### config.mk
export PLATFORM = ihp-sg13g2
export DESIGN_NAME = ref_particle_scheduler_flat
export DESIGN_NICKNAME = d
export VERILOG_FILES = /design/src/rtl/ref_particle_scheduler_pkg.sv /design/src/rtl/ref_particle_scheduler_if.sv /design/src/rtl/ref_particle_scheduler.sv /design/src/flat_wrapper.sv
export SDC_FILE = /design/constraint.sdc
export NUM_CORES = 1
export LEC_CHECK = 0
export BUFFER_PORTS_ARGS = -buffer_cell sg13g2_buf_2
export CELL_PAD_IN_SITES_DETAIL_PLACEMENT = 0
export CELL_PAD_IN_SITES_GLOBAL_PLACEMENT = 1
export CORE_ASPECT_RATIO = 1.1
export CORE_MARGIN = 25
export CORE_UTILIZATION = 25
export CTS_BUF_LIST = sg13g2_buf_4
export CTS_CLUSTER_DIAMETER = 60
export DETAILED_ROUTE_END_ITERATION = 10
export PLACE_DENSITY_LB_ADDON = 0.1
export SYNTH_ARGS = -nofsm -noshare
export SYNTH_HDL_FRONTEND = slang
export SYNTH_SLANG_ARGS = --single-unit
### constraint.sdc
create_clock -name clk -period 2.5 [get_ports clk]
set_input_delay 0.125 -clock clk [delete_from_list [all_inputs] [get_ports clk]]
set_output_delay 0.125 -clock clk [all_outputs]
set_load 0.1 [all_outputs]
### src/rtl/ref_particle_scheduler_pkg.sv
// Shared types and helpers for the reference-particle scheduler.
//   state_e      : scheduler FSM states
//   RD_LATENCY   : cycles from ram_rden to valid ram_q_* (registered RAM read)
//   clamp_count  : limits a requested scan length to the RAM depth
package ref_sched_pkg;

    localparam int unsigned RD_LATENCY = 2;

    typedef enum logic [2:0] {
        StIdle,
        StIssue,
        StWait1,
        StWait2,
        StHold,
        StDone
    } state_e;

    function automatic int unsigned clamp_count(input int unsigned count,
                                                input int unsigned depth);
        return (count > depth) ? depth : count;
    endfunction

endpackage

### src/rtl/ref_particle_scheduler_if.sv
// Shared port to the three per-axis reference-position RAMs (x, y, z).
//   ram_address        : common address for all three RAMs
//   ram_rden, ram_wren : read / write enables (never both high)
//   ram_data_x/y/z     : write data
//   ram_q_x/y/z        : read data, valid RD_LATENCY cycles after ram_rden
// master: the scheduler driving the port; slave: the RAM side.
interface ref_particle_scheduler_if #(
    parameter int unsigned ADDR_WIDTH = 9,
    parameter int unsigned DATA_WIDTH = 32
);

    logic [ADDR_WIDTH-1:0] ram_address;
    logic                  ram_rden;
    logic                  ram_wren;
    logic [DATA_WIDTH-1:0] ram_data_x;
    logic [DATA_WIDTH-1:0] ram_data_y;
    logic [DATA_WIDTH-1:0] ram_data_z;
    logic [DATA_WIDTH-1:0] ram_q_x;
    logic [DATA_WIDTH-1:0] ram_q_y;
    logic [DATA_WIDTH-1:0] ram_q_z;

    modport master (
        output ram_address, ram_rden, ram_wren, ram_data_x, ram_data_y, ram_data_z,
        input  ram_q_x, ram_q_y, ram_q_z
    );

    modport slave (
        input  ram_address, ram_rden, ram_wren, ram_data_x, ram_data_y, ram_data_z,
        output ram_q_x, ram_q_y, ram_q_z
    );

endinterface

### src/rtl/ref_particle_scheduler.sv
// Reference-particle scheduler: scans ref_count entries of the x/y/z reference RAMs, holding
// each captured reference on ref_* until the force pipeline consumes it. The position-update
// writer shares the RAM port; writes are granted outside the read window.
// Ports:
//   clk, rst                    : clock, synchronous active-high reset
//   start, ref_count            : scan launch pulse and length (clamped to DEPTH)
//   ref_consumed                : pipeline done with held reference
//   wr_req, wr_addr, wr_x/y/z   : position-update write request; wr_ack = write performed
//   ram                         : shared RAM port (master side)
//   ref_valid, ref_id, ref_x/y/z, ref_last : held reference
//   busy, done                  : scan in progress / one-cycle completion pulse
module ref_particle_scheduler
    import ref_sched_pkg::*;
#(
    parameter int unsigned DEPTH      = 512,
    parameter int unsigned ADDR_WIDTH = 9,
    parameter int unsigned DATA_WIDTH = 32
) (
    input  logic                  clk,
    input  logic                  rst,
    input  logic                  start,
    input  logic [ADDR_WIDTH:0]   ref_count,
    input  logic                  ref_consumed,
    input  logic                  wr_req,
    input  logic [ADDR_WIDTH-1:0] wr_addr,
    input  logic [DATA_WIDTH-1:0] wr_x,
    input  logic [DATA_WIDTH-1:0] wr_y,
    input  logic [DATA_WIDTH-1:0] wr_z,
    output logic                  wr_ack,
    ref_particle_scheduler_if.master ram,
    output logic                  ref_valid,
    output logic [ADDR_WIDTH-1:0] ref_id,
    output logic [DATA_WIDTH-1:0] ref_x,
    output logic [DATA_WIDTH-1:0] ref_y,
    output logic [DATA_WIDTH-1:0] ref_z,
    output logic                  ref_last,
    output logic                  busy,
    output logic                  done
);

    state_e                state_q, state_d;
    logic [ADDR_WIDTH-1:0] idx_q;
    logic [ADDR_WIDTH:0]   count_q;
    logic [ADDR_WIDTH:0]   count_clamped;
    // Write granted in ISSUE last cycle; forces the read out next, capping deferral at one.
    logic                  wr_granted_q;
    // Tracks the outstanding read so capture lines up with the RAM's registered output.
    logic [RD_LATENCY-1:0] rd_pipe_q;
    logic                  issue_write;
    logic                  wr_grant;

    assign count_clamped = (ADDR_WIDTH + 1)'(clamp_count(32'(ref_count), DEPTH));
    assign issue_write   = wr_req && !wr_granted_q;

    // State register and registered outputs.
    always_ff @(posedge clk) begin
        if (rst) begin
            state_q      <= StIdle;
            idx_q        <= '0;
            count_q      <= '0;
            wr_granted_q <= 1'b0;
            rd_pipe_q    <= '0;
            ref_valid    <= 1'b0;
            ref_id       <= '0;
            ref_x        <= '0;
            ref_y        <= '0;
            ref_z        <= '0;
            ref_last     <= 1'b0;
            busy         <= 1'b0;
            done         <= 1'b0;
        end else begin
            state_q      <= state_d;
            wr_granted_q <= (state_q == StIssue) && wr_grant;
            rd_pipe_q    <= (rd_pipe_q << 1) | RD_LATENCY'(ram.ram_rden);
            ref_valid    <= (state_d == StHold);
            busy         <= (state_d != StIdle);
            done         <= (state_d == StDone);

            if (state_q == StIdle && start) begin
                idx_q   <= '0;
                count_q <= count_clamped;
            end else if (state_q == StHold && ref_consumed && !ref_last) begin
                idx_q <= idx_q + 1'b1;
            end

            // Read data arrives at the end of WAIT2; this copy is authoritative while held.
            if (rd_pipe_q[RD_LATENCY-1]) begin
                ref_x    <= ram.ram_q_x;
                ref_y    <= ram.ram_q_y;
                ref_z    <= ram.ram_q_z;
                ref_id   <= idx_q;
                ref_last <= ({1'b0, idx_q} == count_q - (ADDR_WIDTH + 1)'(1));
            end
        end
    end

    // Next-state logic.
    always_comb begin
        state_d = state_q;
        unique case (state_q)
            StIdle: begin
                if (start) begin
                    state_d = (count_clamped == '0) ? StDone : StIssue;
                end
            end
            StIssue: begin
                if (!issue_write) begin
                    state_d = StWait1;
                end
            end
            StWait1: state_d = StWait2;
            StWait2: state_d = StHold;
            StHold: begin
                if (ref_consumed) begin
                    state_d = ref_last ? StDone : StIssue;
                end
            end
            StDone:  state_d = StIdle;
            default: state_d = StIdle;
        endcase
    end

    // RAM port arbitration and combinational outputs.
    always_comb begin
        wr_grant     = 1'b0;
        ram.ram_rden = 1'b0;
        unique case (state_q)
            StIdle, StHold, StDone: wr_grant = wr_req;
            StIssue: begin
                wr_grant     = issue_write;
                ram.ram_rden = !issue_write;
            end
            default: wr_grant = 1'b0;
        endcase
        ram.ram_wren    = wr_grant;
        ram.ram_address = wr_grant ? wr_addr : idx_q;
        ram.ram_data_x  = wr_x;
        ram.ram_data_y  = wr_y;
        ram.ram_data_z  = wr_z;
        wr_ack          = wr_grant;
    end

endmodule

### src/flat_wrapper.sv
// flat-port wrapper written by rule: the top's interface ports become plain ports
module ref_particle_scheduler_flat import ref_sched_pkg::*;
#(
    parameter int unsigned DEPTH      = 512,
    parameter int unsigned ADDR_WIDTH = 9,
    parameter int unsigned DATA_WIDTH = 32
)
  (clk, rst, start, ref_count, ref_consumed, wr_req, wr_addr, wr_x, wr_y, wr_z, wr_ack, ref_valid, ref_id, ref_x, ref_y, ref_z, ref_last, busy, done, ram_ram_address, ram_ram_rden, ram_ram_wren, ram_ram_data_x, ram_ram_data_y, ram_ram_data_z, ram_ram_q_x, ram_ram_q_y, ram_ram_q_z);
  ref_particle_scheduler_if #(.ADDR_WIDTH(ADDR_WIDTH), .DATA_WIDTH(DATA_WIDTH)) ram_i ();
  input  logic clk;
  input  logic rst;
  input  logic start;
  input  logic [ADDR_WIDTH:0] ref_count;
  input  logic ref_consumed;
  input  logic wr_req;
  input  logic [ADDR_WIDTH-1:0] wr_addr;
  input  logic [DATA_WIDTH-1:0] wr_x;
  input  logic [DATA_WIDTH-1:0] wr_y;
  input  logic [DATA_WIDTH-1:0] wr_z;
  output logic wr_ack;
  output logic ref_valid;
  output logic [ADDR_WIDTH-1:0] ref_id;
  output logic [DATA_WIDTH-1:0] ref_x;
  output logic [DATA_WIDTH-1:0] ref_y;
  output logic [DATA_WIDTH-1:0] ref_z;
  output logic ref_last;
  output logic busy;
  output logic done;
  output wire logic [$bits(ram_i.ram_address)-1:0] ram_ram_address;
  output wire logic [$bits(ram_i.ram_rden)-1:0] ram_ram_rden;
  output wire logic [$bits(ram_i.ram_wren)-1:0] ram_ram_wren;
  output wire logic [$bits(ram_i.ram_data_x)-1:0] ram_ram_data_x;
  output wire logic [$bits(ram_i.ram_data_y)-1:0] ram_ram_data_y;
  output wire logic [$bits(ram_i.ram_data_z)-1:0] ram_ram_data_z;
  input wire logic [$bits(ram_i.ram_q_x)-1:0] ram_ram_q_x;
  input wire logic [$bits(ram_i.ram_q_y)-1:0] ram_ram_q_y;
  input wire logic [$bits(ram_i.ram_q_z)-1:0] ram_ram_q_z;
  assign ram_ram_address = ram_i.ram_address;
  assign ram_ram_rden = ram_i.ram_rden;
  assign ram_ram_wren = ram_i.ram_wren;
  assign ram_ram_data_x = ram_i.ram_data_x;
  assign ram_ram_data_y = ram_i.ram_data_y;
  assign ram_ram_data_z = ram_i.ram_data_z;
  assign ram_i.ram_q_x = ram_ram_q_x;
  assign ram_i.ram_q_y = ram_ram_q_y;
  assign ram_i.ram_q_z = ram_ram_q_z;
  ref_particle_scheduler #(.DEPTH(DEPTH), .ADDR_WIDTH(ADDR_WIDTH), .DATA_WIDTH(DATA_WIDTH)) u_core (.clk(clk), .rst(rst), .start(start), .ref_count(ref_count), .ref_consumed(ref_consumed), .wr_req(wr_req), .wr_addr(wr_addr), .wr_x(wr_x), .wr_y(wr_y), .wr_z(wr_z), .wr_ack(wr_ack), .ram(ram_i), .ref_valid(ref_valid), .ref_id(ref_id), .ref_x(ref_x), .ref_y(ref_y), .ref_z(ref_z), .ref_last(ref_last), .busy(busy), .done(done));
endmodule
# Word-level counts from Yosys, hierarchy flattened
# Index checks and enable logic that the tools add are counted.
# classes
muxes,10
bitwise_logic,1
addsub,2
order_cmp,1
reduce_logical,13
eq_ne,8
# op_table
op,count
two-way mux 3 bit,5
one-hot mux 3 bit (5 select lines),1
"equality test 3 bit, second input constant",4
equality test 9 x 10 -> 1 bit,1
"> comparator 10 bit, second input constant",1
zero test 10 bit,1
two-way mux 10 bit,1
"subtractor 10 x 1 -> 10 bit, second input constant",1
"adder 9 x 1 -> 9 bit, second input constant",1
two-way mux 9 bit,1
"equality test 3 x 2 -> 1 bit, second input constant",2
logical AND 1 bit,5
"equality test 3 x 1 -> 1 bit, second input constant",1
zero test 1 bit,3
zero test 3 bit,1
nonzero test 3 bit,1
OR reduction 3 bit,1
OR 2 x 1 -> 2 bit,1
one-hot mux 1 bit (2 select lines),1
OR reduction 2 bit,1
two-way mux 1 bit,1
# totals
output_inout_bits,217
in_bits,216
word_cells,48
regBits,134

# Depth between registers and ports, before layout
# Gate-level depths: netlist (run 1).
# depth
word_depth,7
mapped_depth,7
depth_no_buf,5

# Worst setup path before layout (run 1)
# No wires, ideal clock.
# synth_timing
kind,reg-to-output
from,register u_core.state_q[2]
to,output port wr_ack
setup_slack_ps,1043
arrival_time_ps,1332
path_buffers,3
t_required_ps,2375
path_stages_with_launch,8
path_cell_list,dfrbpq_1 -> buf_2 -> nor2b_1 -> nand2_1 -> nand3_1 -> buf_2 -> inv_1 -> buf_1
# synth_via
elab_chain_len,3
word_cells_on_any_way,6
classes_between,eq/ne (3); mux (1); reduce/logical (2)
# synth_rtl
element,line_no,text
start: declaration,ref_particle_scheduler.sv:41,"state_e state_q, state_d;"
start signal: assignment,ref_particle_scheduler.sv:58,state_q <= StIdle;
start signal: assignment,ref_particle_scheduler.sv:72,state_q <= state_d;
equality test 3 bit or zero test 3 bit (tied branches),ref_particle_scheduler.sv:127,unique case (state_q)
OR reduction 3 bit,ref_particle_scheduler.sv:127,
one-hot mux 1 bit (2 select lines) *,ref_particle_scheduler.sv:127,
end: declaration,flat_wrapper.sv:20,output logic wr_ack;
# Mark *: on every way between the ends. The rest lies on a longest branch, timed or not.

# Final worst setup path (run 1)
# layout_timing
from,register u_core.state_q[2]
to,output port ram_ram_address[3]
# layout_via
elab_chain_len,4
word_cells_on_any_way,7
classes_between,eq/ne (3); mux (2); reduce/logical (2)
# layout_rtl
element,line_no,text
equality test 3 bit or zero test 3 bit (tied branches),ref_particle_scheduler.sv:127,
OR reduction 3 bit,ref_particle_scheduler.sv:127,
one-hot mux 1 bit (2 select lines) *,ref_particle_scheduler.sv:127,
two-way mux 9 bit *,ref_particle_scheduler.sv:136,ram.ram_address = wr_grant ? wr_addr : idx_q;
end: declaration,flat_wrapper.sv:29,output wire logic [$bits(ram_i.ram_address)-1:0] ram_ram_address;
# Marked as above.

==> run_results.csv, run 1 <==
group,metric,value,unit
place,place.port_buffers,240,
routing,first_iter_violations,158,
routing,metal3RoutedLength,14900,um
clock_tree,clkSlewWorstSetupHoldPaths,0.05,ns
routing,detailedRoute.firstPassIterationCount,4,
power,pwr_density_cell,282,nW/um^2
routing,total_routed_wire_length_on_the_metal2_layer,17100,um
die,floorplan.die_area,72700,sq um
logic_synthesis,synth.most_common_cell,"buf_1",
logic_synthesis,post-synth-top-area-cell,"dfrbpq_1",
logic_synthesis,post_synthesis_register_bit_count,134,
clock_tree,clock_tree.htree_level_count,5,
critical_path,cp_data_arrival_time,1.83,ns
timing,fanout_violations,1,
run_status,outcome,"finished with violations",
die,design.portCount,433,
die,std_cell_rows,60,
timing,max_freq,512,MHz
timing,grt_setup_unrepaired,"no",
routing,metal4RoutedLength,289,um
clock_tree,post_cts.repair.setup_buffers,0,
logic_synthesis,postSynthCellCount,760,
power,totalPowerFinal,0.00480,W
worst_hold_path,holdPathEnd,"u_core.count_q[9]",
critical_path,reg2regPathDepth,6,
global_routing,grt_start_max_net_pins,17,
die,initial_core_utilization,0.254,
critical_path,setup_crit_path_kind,"register to primary output",
logic_synthesis,synthDominantCellAreaShare,0.545,
timing,post_layout_min_period,1.95,ns
critical_path,rr_startpoint,"u_core.state_q[1]",
timing,hold_viol,0,
clock_tree,cts_inserted_buffers,49,
die,die_outline_height,280,um
worst_hold_path,min_from,"start",
logic_synthesis,post_synth_instance_area,12000,sq um
final_layout,finalNetCount,1422,
place,pre_cts_slack,0.901,ns
place,finalWeightedCongestion,0.535,
logic_synthesis,post_synth_num_cell_types,32,
critical_path,critical_path.max_fanout,8,
timing,final.setup_skew,0.00997,ns
clock_tree,root_buffer,"buf_4",
worst_hold_path,hold_path.class,"input pin to register",
timing,worst-slew-pin-transition,0.239,ns
routing,drcViolationCount,0,
run_status,violations,"fanout limit",
routing,ant_nets,0,
global_routing,grt.total_usage,0.0579,
clock_tree,clock_latency,0.39,ns
critical_path,type_of_element_launching_the_critical_path,"register",
critical_path,timing.critical_path.from,"u_core.state_q[2]",
global_routing,grt_pass1_wl,47300,um
timing,final.hold.worst_slack,0.0669,ns
routing,totalWireLength,32300,um
timing,setup_viol,0,
clock_tree,tritoncts,"done",
logic_synthesis,avgSynthCellArea,15.9,sq um
clock_tree,cts_hold_repair.buffers,111,
final_layout,flow.area_growth_from_synthesis,41.5,%
timing,post-route-worst-setup-slack,0.548,ns
timing,fin_tns_setup,0,ns
final_layout,antenna_cells_inserted,0,
clock_tree,cts.sinks,134,
critical_path,setup.worst_path.end_class,"primary output",
place,detailedPlacementHpwl,25300,um
logic_synthesis,yosys_warnings,1,
timing,final-max-slew-violation-count,0,
critical_path,r2r-end,"u_core.count_q[1]",
die,n_tap_cell,0,
logic_synthesis,synth-seq-area-share,0.545,
global_routing,first_global_vias,6604,
routing,detail_route.wl_per_cell,26.7,um
critical_path,cp_data_required_time,2.38,ns
die,die_w,259,um
clock_tree,cts_buffer_depth,3,
logic_synthesis,yosys-top-cells-count,"buf_1 (142), dfrbpq_1 (134), nand2_1 (125)",
die,core_area,47400,sq um
clock_tree,cts_resized,0,
logic_synthesis,netlist_top_cells_area,"dfrbpq_1 (54%), a21oi_1 (9.2%), buf_1 (8.6%)",
final_layout,drive_gt1_frac,0.243,
logic_synthesis,synthFlopType,"dfrbpq_1",
timing,layout_worst_path_cycle_share,0.781,
global_routing,global_route.overflow_total,0,
power,leakage_power,1970,nW
timing,timing.max_slew.rel_slack,0.905,
routing,avgViaCountPerCell,4.91,
routing,num_vias,5943,
flow_run,drv_cap,0,
global_routing,antenna_found_initial,0,
critical_path,worst_reg2reg_setup_slack,1.09,ns
worst_hold_path,hold-path-cell-count,5,
power,peakVddDrop,4490,uV
## worst max-delay path: stages (launching register included)
cell and delay (ns):
dfrbpq_1 0.24, nor2b_1 0.16, nand2_1 0.08, nand3_1 0.05, buf_1 0.22, buf_1 0.27
mux2_1 0.22, buf_2 0.20
## final cells by class
class	instances	area, sq um
Fill cell	3153	30300
Sequential cell	134	6560
Timing Repair Buffer	414	4460
Multi-Input combinational cell	463	4250
Tie cell	134	973
Clock buffer	49	711
Inverter	10	54.4
Clock inverter	6	32.7
## cell families after synthesis
logic type / Yosys count / synth area share
AND/OR/NAND/NOR: 303 / 0.216
buffers and inverters: 162 / 0.102
flip-flops: 134 / 0.545
AO/OA/AOI/OAI: 133 / 0.102
XOR/XNOR: 17 / 0.0205
multiplexers: 10 / 0.0151
other: 1 / 0.000602
## worst max path at each step
stage,to,cells past startpoint,slack (ns)
final,ram_ram_address[3],7,0.55
after global routing,ram_ram_address[3],7,0.30
after CTS,ram_ram_address[3],7,0.45
after detailed placement,ram_ram_address[3],7,0.90
after global placement,ram_ram_address[8],7,0.92
after floorplan,wr_ack,7,1.04
## metal layers
layer,vias up,global-route usage,share of wire
Metal3,58,0.0980,0.46
Metal4,0,0.00114,0.0090
Metal5,-,0,0
Metal1,3237,-,-
Metal2,2648,0.137,0.53
## placed cells by master (no fill, tap or decap), types with 19 or more instances in the layout
master,synthesis,routed
nor2_1,19,19
a21oi_1,122,122
buf_2,8,242
dlygate4sd3_1,0,112
dfrbpq_1,134,134
buf_1,142,60
nand2b_1,107,107
buf_4,0,49
tiehi,1,134
nand2_1,125,125
## flip-flops by register name, summed over array words and instances, names as in the netlist
name,flops
u_core.busy,1
u_core.count_q,10
u_core.done,1
u_core.idx_q,9
u_core.rd_pipe_q,2
u_core.ref_id,9
u_core.ref_last,1
u_core.ref_valid,1
u_core.ref_x,32
u_core.ref_y,32
u_core.ref_z,32
u_core.state_q,3
u_core.wr_granted_q,1
## report_power, final
part	switching [W]	total, W	internal (W)
clock	0.000599	0.00132	0.000722
sequential	0.0000170	0.00296	0.00294
combinational	0.000290	0.000521	0.000231
## stage by stage
step / utilization / cell area [sq um] / cells
6_report: 0.360 / 17000 / 1210
2_1_floorplan: - / 13000 / 893
5_1_grt: 0.360 / 17000 / 1210
3_5_place_dp: 0.306 / 14500 / 1043
4_1_cts: 0.360 / 17000 / 1209
3_3_place_gp: 0.306 / 14500 / 1043
Power figures use the tool's default switching activity.
==> inputs of run 2 (changes only) <==
- clock period: 2.5 -> 1.68 ns (I/O delays scaled with it)
==> run 2 against run 1 <==
  * The run still ends with fanout limit unresolved
  * Register-to-register slack worse by 0.90 ns
  * Via count up 0.56%
  * Core utilization up 0.81 points
  * Sequential cell count unchanged
  * Largest power group unchanged
  * Clock skew down 0.0015 ns
  * Global-route usage about the same
  * Count of clock-buffer cells in the layout unchanged
  * Clock power up 48%
==> run_results.csv, run 2 (synthesized netlist as in run 1, its figures left out) <==
group,metric,value,unit
clock_tree,cts_buffer_depth,3,
place,detailedPlacementHpwl,25600,um
global_routing,antenna_found_initial,0,
critical_path,crit_path_top_delay_cell,"dlygate4sd3_1",
timing,worst-slew-pin-transition,0.346,ns
power,totalPowerFinal,0.00719,W
critical_path,cp_data_required_time,1.93,ns
final_layout,reg.largest.list,"u_core.ref_x: 32 flops, u_core.ref_y: 32 flops, u_core.ref_z: 32 flops",
flow_run,drv_cap,0,
routing,avgViaCountPerCell,4.91,
global_routing,grt_pass1_wl,47300,um
critical_path,r2r-end,"u_core.count_q[0]",
routing,ant_nets,0,
place,finalWeightedCongestion,0.549,
critical_path,reg2regPathDepth,6,
clock_tree,clock_tree.htree_level_count,5,
clock_tree,clkSlewWorstSetupHoldPaths,0.04,ns
die,core_area,47400,sq um
timing,fanout_violations,1,
clock_tree,clock_latency,0.38,ns
die,std_cell_rows,60,
final_layout,final_area,17400,sq um
critical_path,critical_path.max_fanout,6,
final_layout,flow.area_growth_from_synthesis,44.7,%
final_layout,drive_gt1_frac,0.247,
critical_path,rr_startpoint,"u_core.state_q[1]",
critical_path,setup_crit_path_kind,"register to register",
die,die_outline_height,280,um
clock_tree,root_buffer,"buf_4",
critical_path,worst_reg2reg_setup_slack,0.19,ns
critical_path,cp_data_arrival_time,1.75,ns
run_status,outcome,"finished with violations",
final_layout,layout.cells.most_common_list,"buf_2 (238), dfrbpq_1 (134), tiehi (134), nand2_1 (125), a21oi_1 (122)",
routing,detail_route.wl_per_cell,26.4,um
power,leakage_power,1960,nW
timing,layout_worst_path_cycle_share,0.889,
place,pre_cts_slack,0.292,ns
timing,hold_viol,0,
routing,drcViolationCount,0,
routing,totalWireLength,32200,um
worst_hold_path,holdPathEnd,"u_core.count_q[9]",
final_layout,antenna_cells_inserted,0,
critical_path,crit_chain,"or2_1 > nor3_1 > buf_2 > nand3b_1 > dlygate4sd3_1 > a21oi_1",
routing,first_iter_violations,165,
die,die_w,259,um
worst_hold_path,hold_path.class,"input pin to register",
critical_path,setup.worst_path.end_class,"register",
power,pwr_density_cell,413,nW/um^2
global_routing,global_route.overflow_total,0,
worst_hold_path,min_from,"start",
final_layout,mostFrequentLayoutCell,"buf_2",
clock_tree,cts.sinks,134,
global_routing,grt.total_usage,0.0576,
worst_hold_path,hold-path-cell-count,5,
final_layout,finalNetCount,1430,
place,place_area,14800,sq um
power,peakVddDrop,10200,uV
die,n_tap_cell,0,
final_layout,layout.core_utilization,0.368,
global_routing,first_global_vias,6645,
place,place.port_buffers,240,
timing,post_layout_min_period,1.49,ns
die,design.portCount,433,
timing,setup_viol,0,
critical_path,max_stage_delay,0.39,ns
die,floorplan.die_area,72700,sq um
timing,max_freq,669,MHz
timing,fin_tns_setup,0,ns
critical_path,timing.critical_path.from,"u_core.state_q[1]",
clock_tree,tritoncts,"done",
global_routing,grt_start_max_net_pins,17,
timing,final.setup_skew,0.00844,ns
die,initial_core_utilization,0.254,
timing,grt_setup_unrepaired,"no",
routing,detailedRoute.firstPassIterationCount,4,
clock_tree,cts_inserted_buffers,49,
timing,final-max-slew-violation-count,0,
timing,post-route-worst-setup-slack,0.186,ns
critical_path,type_of_element_launching_the_critical_path,"register",
timing,timing.max_slew.rel_slack,0.862,
run_status,violations,"fanout limit",
routing,num_vias,5976,
run 2: worst max-delay path by stage:
stage	endpoint	slack, ns	cells after the start
global route	ram_ram_address[1]	0.03	6
floorplan	u_core.state_q[1]	0.24	6
detailed placement	ram_ram_address[2]	0.29	6
CTS	ram_ram_address[2]	0.04	6
finish	u_core.count_q[0]	0.19	6
global placement	ram_ram_address[0]	0.31	6
run 2: where the power goes:
| part | switching, W | total [W] | internal (W) |
|---|---|---|---|
| clock network | 0.000884 | 0.00196 | 0.00107 |
| registers | 0.0000247 | 0.00441 | 0.00438 |
| logic | 0.000438 | 0.000827 | 0.000388 |
run 2: routing by layer:
metal,part of all wire,track usage,routed length (um),up-vias
Metal4,0.012,0.00114,402,0
Metal5,0,0,0,-
Metal3,0.47,0.0988,15000,64
Metal2,0.52,0.134,16800,2660
Metal1,-,-,-,3252
run 2: cell type report:
type / count / area, sq um
flip-flops and latches: 134 / 6560
fillers: 3110 / 29900
repair buffers: 422 / 4840
inverters: 10 / 54.4
multi-input cells: 463 / 4250
clock buffers: 49 / 711
clock inverters: 6 / 32.7
tie cells: 134 / 973
run 2: what timing repair did:
item                                    in CTS  in global routing
hold buffers                               113                  0
resized for setup                            0                  3
endpoints found under the setup margin       7                  9
setup buffers                                1                  0
endpoints found under the hold margin      109                  0
pin swaps                                    1                  0
run 2: critical path: cells and delay by family (launching register included):
| kind | cells | cell delay (ns) |
|---|---|---|
| compound gates | 1 | 0.07 |
| flops | 1 | 0.21 |
| buf+inv | 2 | 0.58 |
| simple gates | 3 | 0.52 |
run 2: stage by stage:
| stage | hold slack, ns | std cells |
|---|---|---|
| after floorplan | 0.190 | 893 |
| after global placement | 0.168 | 1048 |
| after detailed placement | 0.168 | 1049 |
| after CTS | 0.0313 | 1218 |
| after global routing | 0.0358 | 1218 |
| final | 0.0604 | 1218 |
==> inputs of run 3 (changes only) <==
- ABC_AREA: not set -> 1
- GPL_ROUTABILITY_DRIVEN: not set -> 0
==> run 3 against run 2 <==
  * The flow still finishes with violations (fanout limit)
  * Register-to-register slack improved by 0.12 ns
  * Sequential power rose by 2%
  * Die area fell by 3.0%
  * Via count fell by 1.6%
  * Cell count rose by 1.4%
  * Area after synthesis fell by 3.7%
  * First-iteration DRC count rose by 21%
  * Largest cell class unchanged
==> run_results.csv, run 3 <==
group,metric,value,unit
final_layout,mostFrequentLayoutCell,"buf_2",
final_layout,antenna_cells_inserted,0,
timing,fanout_violations,1,
place,dpl.cell_count,1070,
routing,first_iter_violations,200,
final_layout,layout.cells.most_common_list,"buf_2 (239), dfrbpq_1 (134), tiehi (134), inv_1 (132), a21oi_1 (123)",
global_routing,grt_pass1_wl,46000,um
timing,post-route-worst-setup-slack,0.207,ns
logic_synthesis,synth.most_common_cell,"buf_1",
final_layout,flow.area_growth_from_synthesis,44.8,%
timing,worst-slew-pin-transition,0.274,ns
power,leakage_power,1890,nW
final_layout,fill_cells,3017,
clock_tree,cts_inserted_buffers,49,
routing,detail_route.wl_per_cell,25.5,um
clock_tree,cts.sinks,134,
flow_run,drv_cap,0,
logic_synthesis,netlist_top_cells_area,"dfrbpq_1 (57%), a21oi_1 (9.6%), o21ai_1 (8.7%)",
place,place.port_buffers,240,
logic_synthesis,yosys_warnings,1,
die,die_w,255,um
die,die_outline_height,276,um
clock_tree,root_buffer,"buf_4",
final_layout,final_cell_count_no_fill,1235,
logic_synthesis,synthDominantCellAreaShare,0.566,
timing,final-max-slew-violation-count,0,
routing,drcViolationCount,0,
logic_synthesis,avgSynthCellArea,15.1,sq um
timing,post_layout_min_period,1.47,ns
clock_tree,clkSlewWorstSetupHoldPaths,0.04,ns
routing,detailedRoute.firstPassIterationCount,4,
routing,total_routed_wire_length_on_the_metal2_layer,16600,um
critical_path,reg2regPathDepth,7,
place,detailedPlacementHpwl,25200,um
global_routing,antenna_found_initial,0,
timing,setup_viol,0,
timing,max_freq,679,MHz
power,peakVddDrop,9440,uV
critical_path,worst_reg2reg_setup_slack,0.31,ns
critical_path,critical_path.max_fanout,8,
critical_path,timing.critical_path.from,"u_core.state_q[0]",
logic_synthesis,synthFlopType,"dfrbpq_1",
critical_path,r2r-end,"u_core.ref_y[21]",
timing,timing.max_slew.rel_slack,0.891,
routing,totalWireLength,31500,um
timing,grt_setup_unrepaired,"no",
global_routing,first_global_vias,6527,
critical_path,critical_path_buf_inv_count,3,
timing,hold_viol,0,
critical_path,crit_path_top_delay_cell,"dfrbpq_1",
critical_path,cp_data_arrival_time,1.39,ns
routing,num_vias,5880,
routing,ant_nets,0,
timing,layout_worst_path_cycle_share,0.877,
logic_synthesis,post_synth_num_cell_types,27,
logic_synthesis,synth-seq-area-share,0.566,
worst_hold_path,hold_path.class,"input pin to register",
critical_path,max_stage_delay,0.23,ns
die,design.portCount,433,
timing,final.setup_skew,0.00779,ns
routing,avgViaCountPerCell,4.76,
critical_path,setup_crit_path_kind,"register to primary output",
global_routing,grt.total_usage,0.0586,
critical_path,rr_startpoint,"u_core.rd_pipe_q[1]",
run_status,violations,"fanout limit",
logic_synthesis,yosys-top-cells-count,"buf_1 (136), dfrbpq_1 (134), inv_1 (126)",
critical_path,crit_chain,"inv_8 > nor2_1 > nand2_1 > nand2_2 > buf_2 > nor2_1 > a21oi_1 > buf_4",
critical_path,type_of_element_launching_the_critical_path,"register",
timing,fin_tns_setup,0,ns
logic_synthesis,post_synth_instance_area,11600,sq um
routing,metal4RoutedLength,540,um
final_layout,reg.largest.list,"u_core.ref_x: 32 flops, u_core.ref_y: 32 flops, u_core.ref_z: 32 flops",
final_layout,finalNetCount,1447,
power,pwr_density_cell,450,nW/um^2
clock_tree,clock_latency,0.38,ns
die,std_cell_rows,59,
die,core_area,45700,sq um
logic_synthesis,postSynthCellCount,770,
critical_path,cp_data_required_time,1.60,ns
global_routing,global_route.overflow_total,0,
logic_synthesis,post-synth-top-area-cell,"dfrbpq_1",
die,floorplan.die_area,70500,sq um
global_routing,grt_start_max_net_pins,17,
critical_path,setup.worst_path.end_class,"primary output",
clock_tree,clock_tree.htree_level_count,5,
critical_path,worstSetupPathDepth,8,
place,pre_cts_slack,0.300,ns
critical_path,path_delay_family,"buffers and inverters",
critical_path,cp_common_cell,"nor2_1",
die,initial_core_utilization,0.254,
routing,metal3RoutedLength,14300,um
final_layout,drive_gt1_frac,0.250,
logic_synthesis,post_synthesis_register_bit_count,134,
critical_path,critPathCapture,"ram_ram_address[4]",
clock_tree,tritoncts,"done",
clock_tree,cts_buffer_depth,3,
run_status,outcome,"finished with violations",
die,n_tap_cell,0,
==> run 3: layout make-up <==
cell class,count,area (sq um),area share
sequential,134,6560,0.391
tie,134,973,0.0579
multi-input combinational,368,3310,0.197
timing repair buffer,415,4500,0.267
inverter,129,722,0.0430
clock buffer,49,711,0.0423
clock inverter,6,32.7,0.00194
==> run 3: metrics by stage <==
step	total power (W)	utilization	cell area, sq um	hold slack [ns]
after floorplan	0.00566	-	12600	0.183
after global placement	0.00551	0.311	14200	0.168
after detailed placement	0.00551	0.311	14200	0.168
after CTS	0.00766	0.367	16800	0.0353
after global routing	0.00792	0.368	16800	0.0296
final	0.00756	0.368	16800	0.0632
==> run 3: what timing repair did <==
item | CTS | global route
setup buffers | 0 | 0
endpoints found under the setup margin | 0 | 9
resized for setup | 0 | 8
hold buffers | 110 | 0
endpoints found under the hold margin | 112 | 0
==> run 3: kinds of logic (layout without fill, tap and decap cells) <==
logic type / count (synthesis) / in the layout / synth area share
AO/OA/AOI/OAI: 240 / 240 / 0.189
other: 1 / 134 / 0.000625
AND/OR/NAND/NOR: 122 / 122 / 0.0887
XOR/XNOR: 6 / 6 / 0.00750
flip-flops: 134 / 134 / 0.566
buffers and inverters: 267 / 599 / 0.149
==> run 3: tightest hold or removal path, cell delays in order <==
cell and delay (ns):
buf_2 0.06, nor2_2 0.03, nor2b_1 0.07, nor2b_1 0.11
nor2b_1 0.05
==> run 3: worst min path at each step <==
stage | depth (start not counted) | start | slack (ns) | endpoint
after global placement | 0 | wr_x[24] | 0.17 | ram_ram_data_x[24]
after detailed placement | 0 | wr_x[24] | 0.17 | ram_ram_data_x[24]
after global routing | 5 | ref_count[9] | 0.03 | u_core.done
after floorplan | 2 | ram_ram_q_y[11] | 0.18 | u_core.ref_y[11]
after CTS | 5 | ref_count[9] | 0.04 | u_core.count_q[6]
final | 5 | ref_count[9] | 0.06 | u_core.done
==> run 3: metal layers <==
layer / vias up / GRT usage / share of wire
Metal1: 3278 / - / -
Metal2: 2522 / 0.137 / 0.53
Metal3: 80 / 0.0977 / 0.45
Metal4: 0 / 0.00349 / 0.017
Metal5: - / 0 / 0
==> run 3: power by group <==
| group | switching, W | internal (W) | total (W) |
|---|---|---|---|
| combinational | 0.000727 | 0.000382 | 0.00111 |
| clock | 0.000866 | 0.00107 | 0.00194 |
| sequential | 0.0000444 | 0.00446 | 0.00451 |
| total | 0.00164 | 0.00592 | 0.00756 |
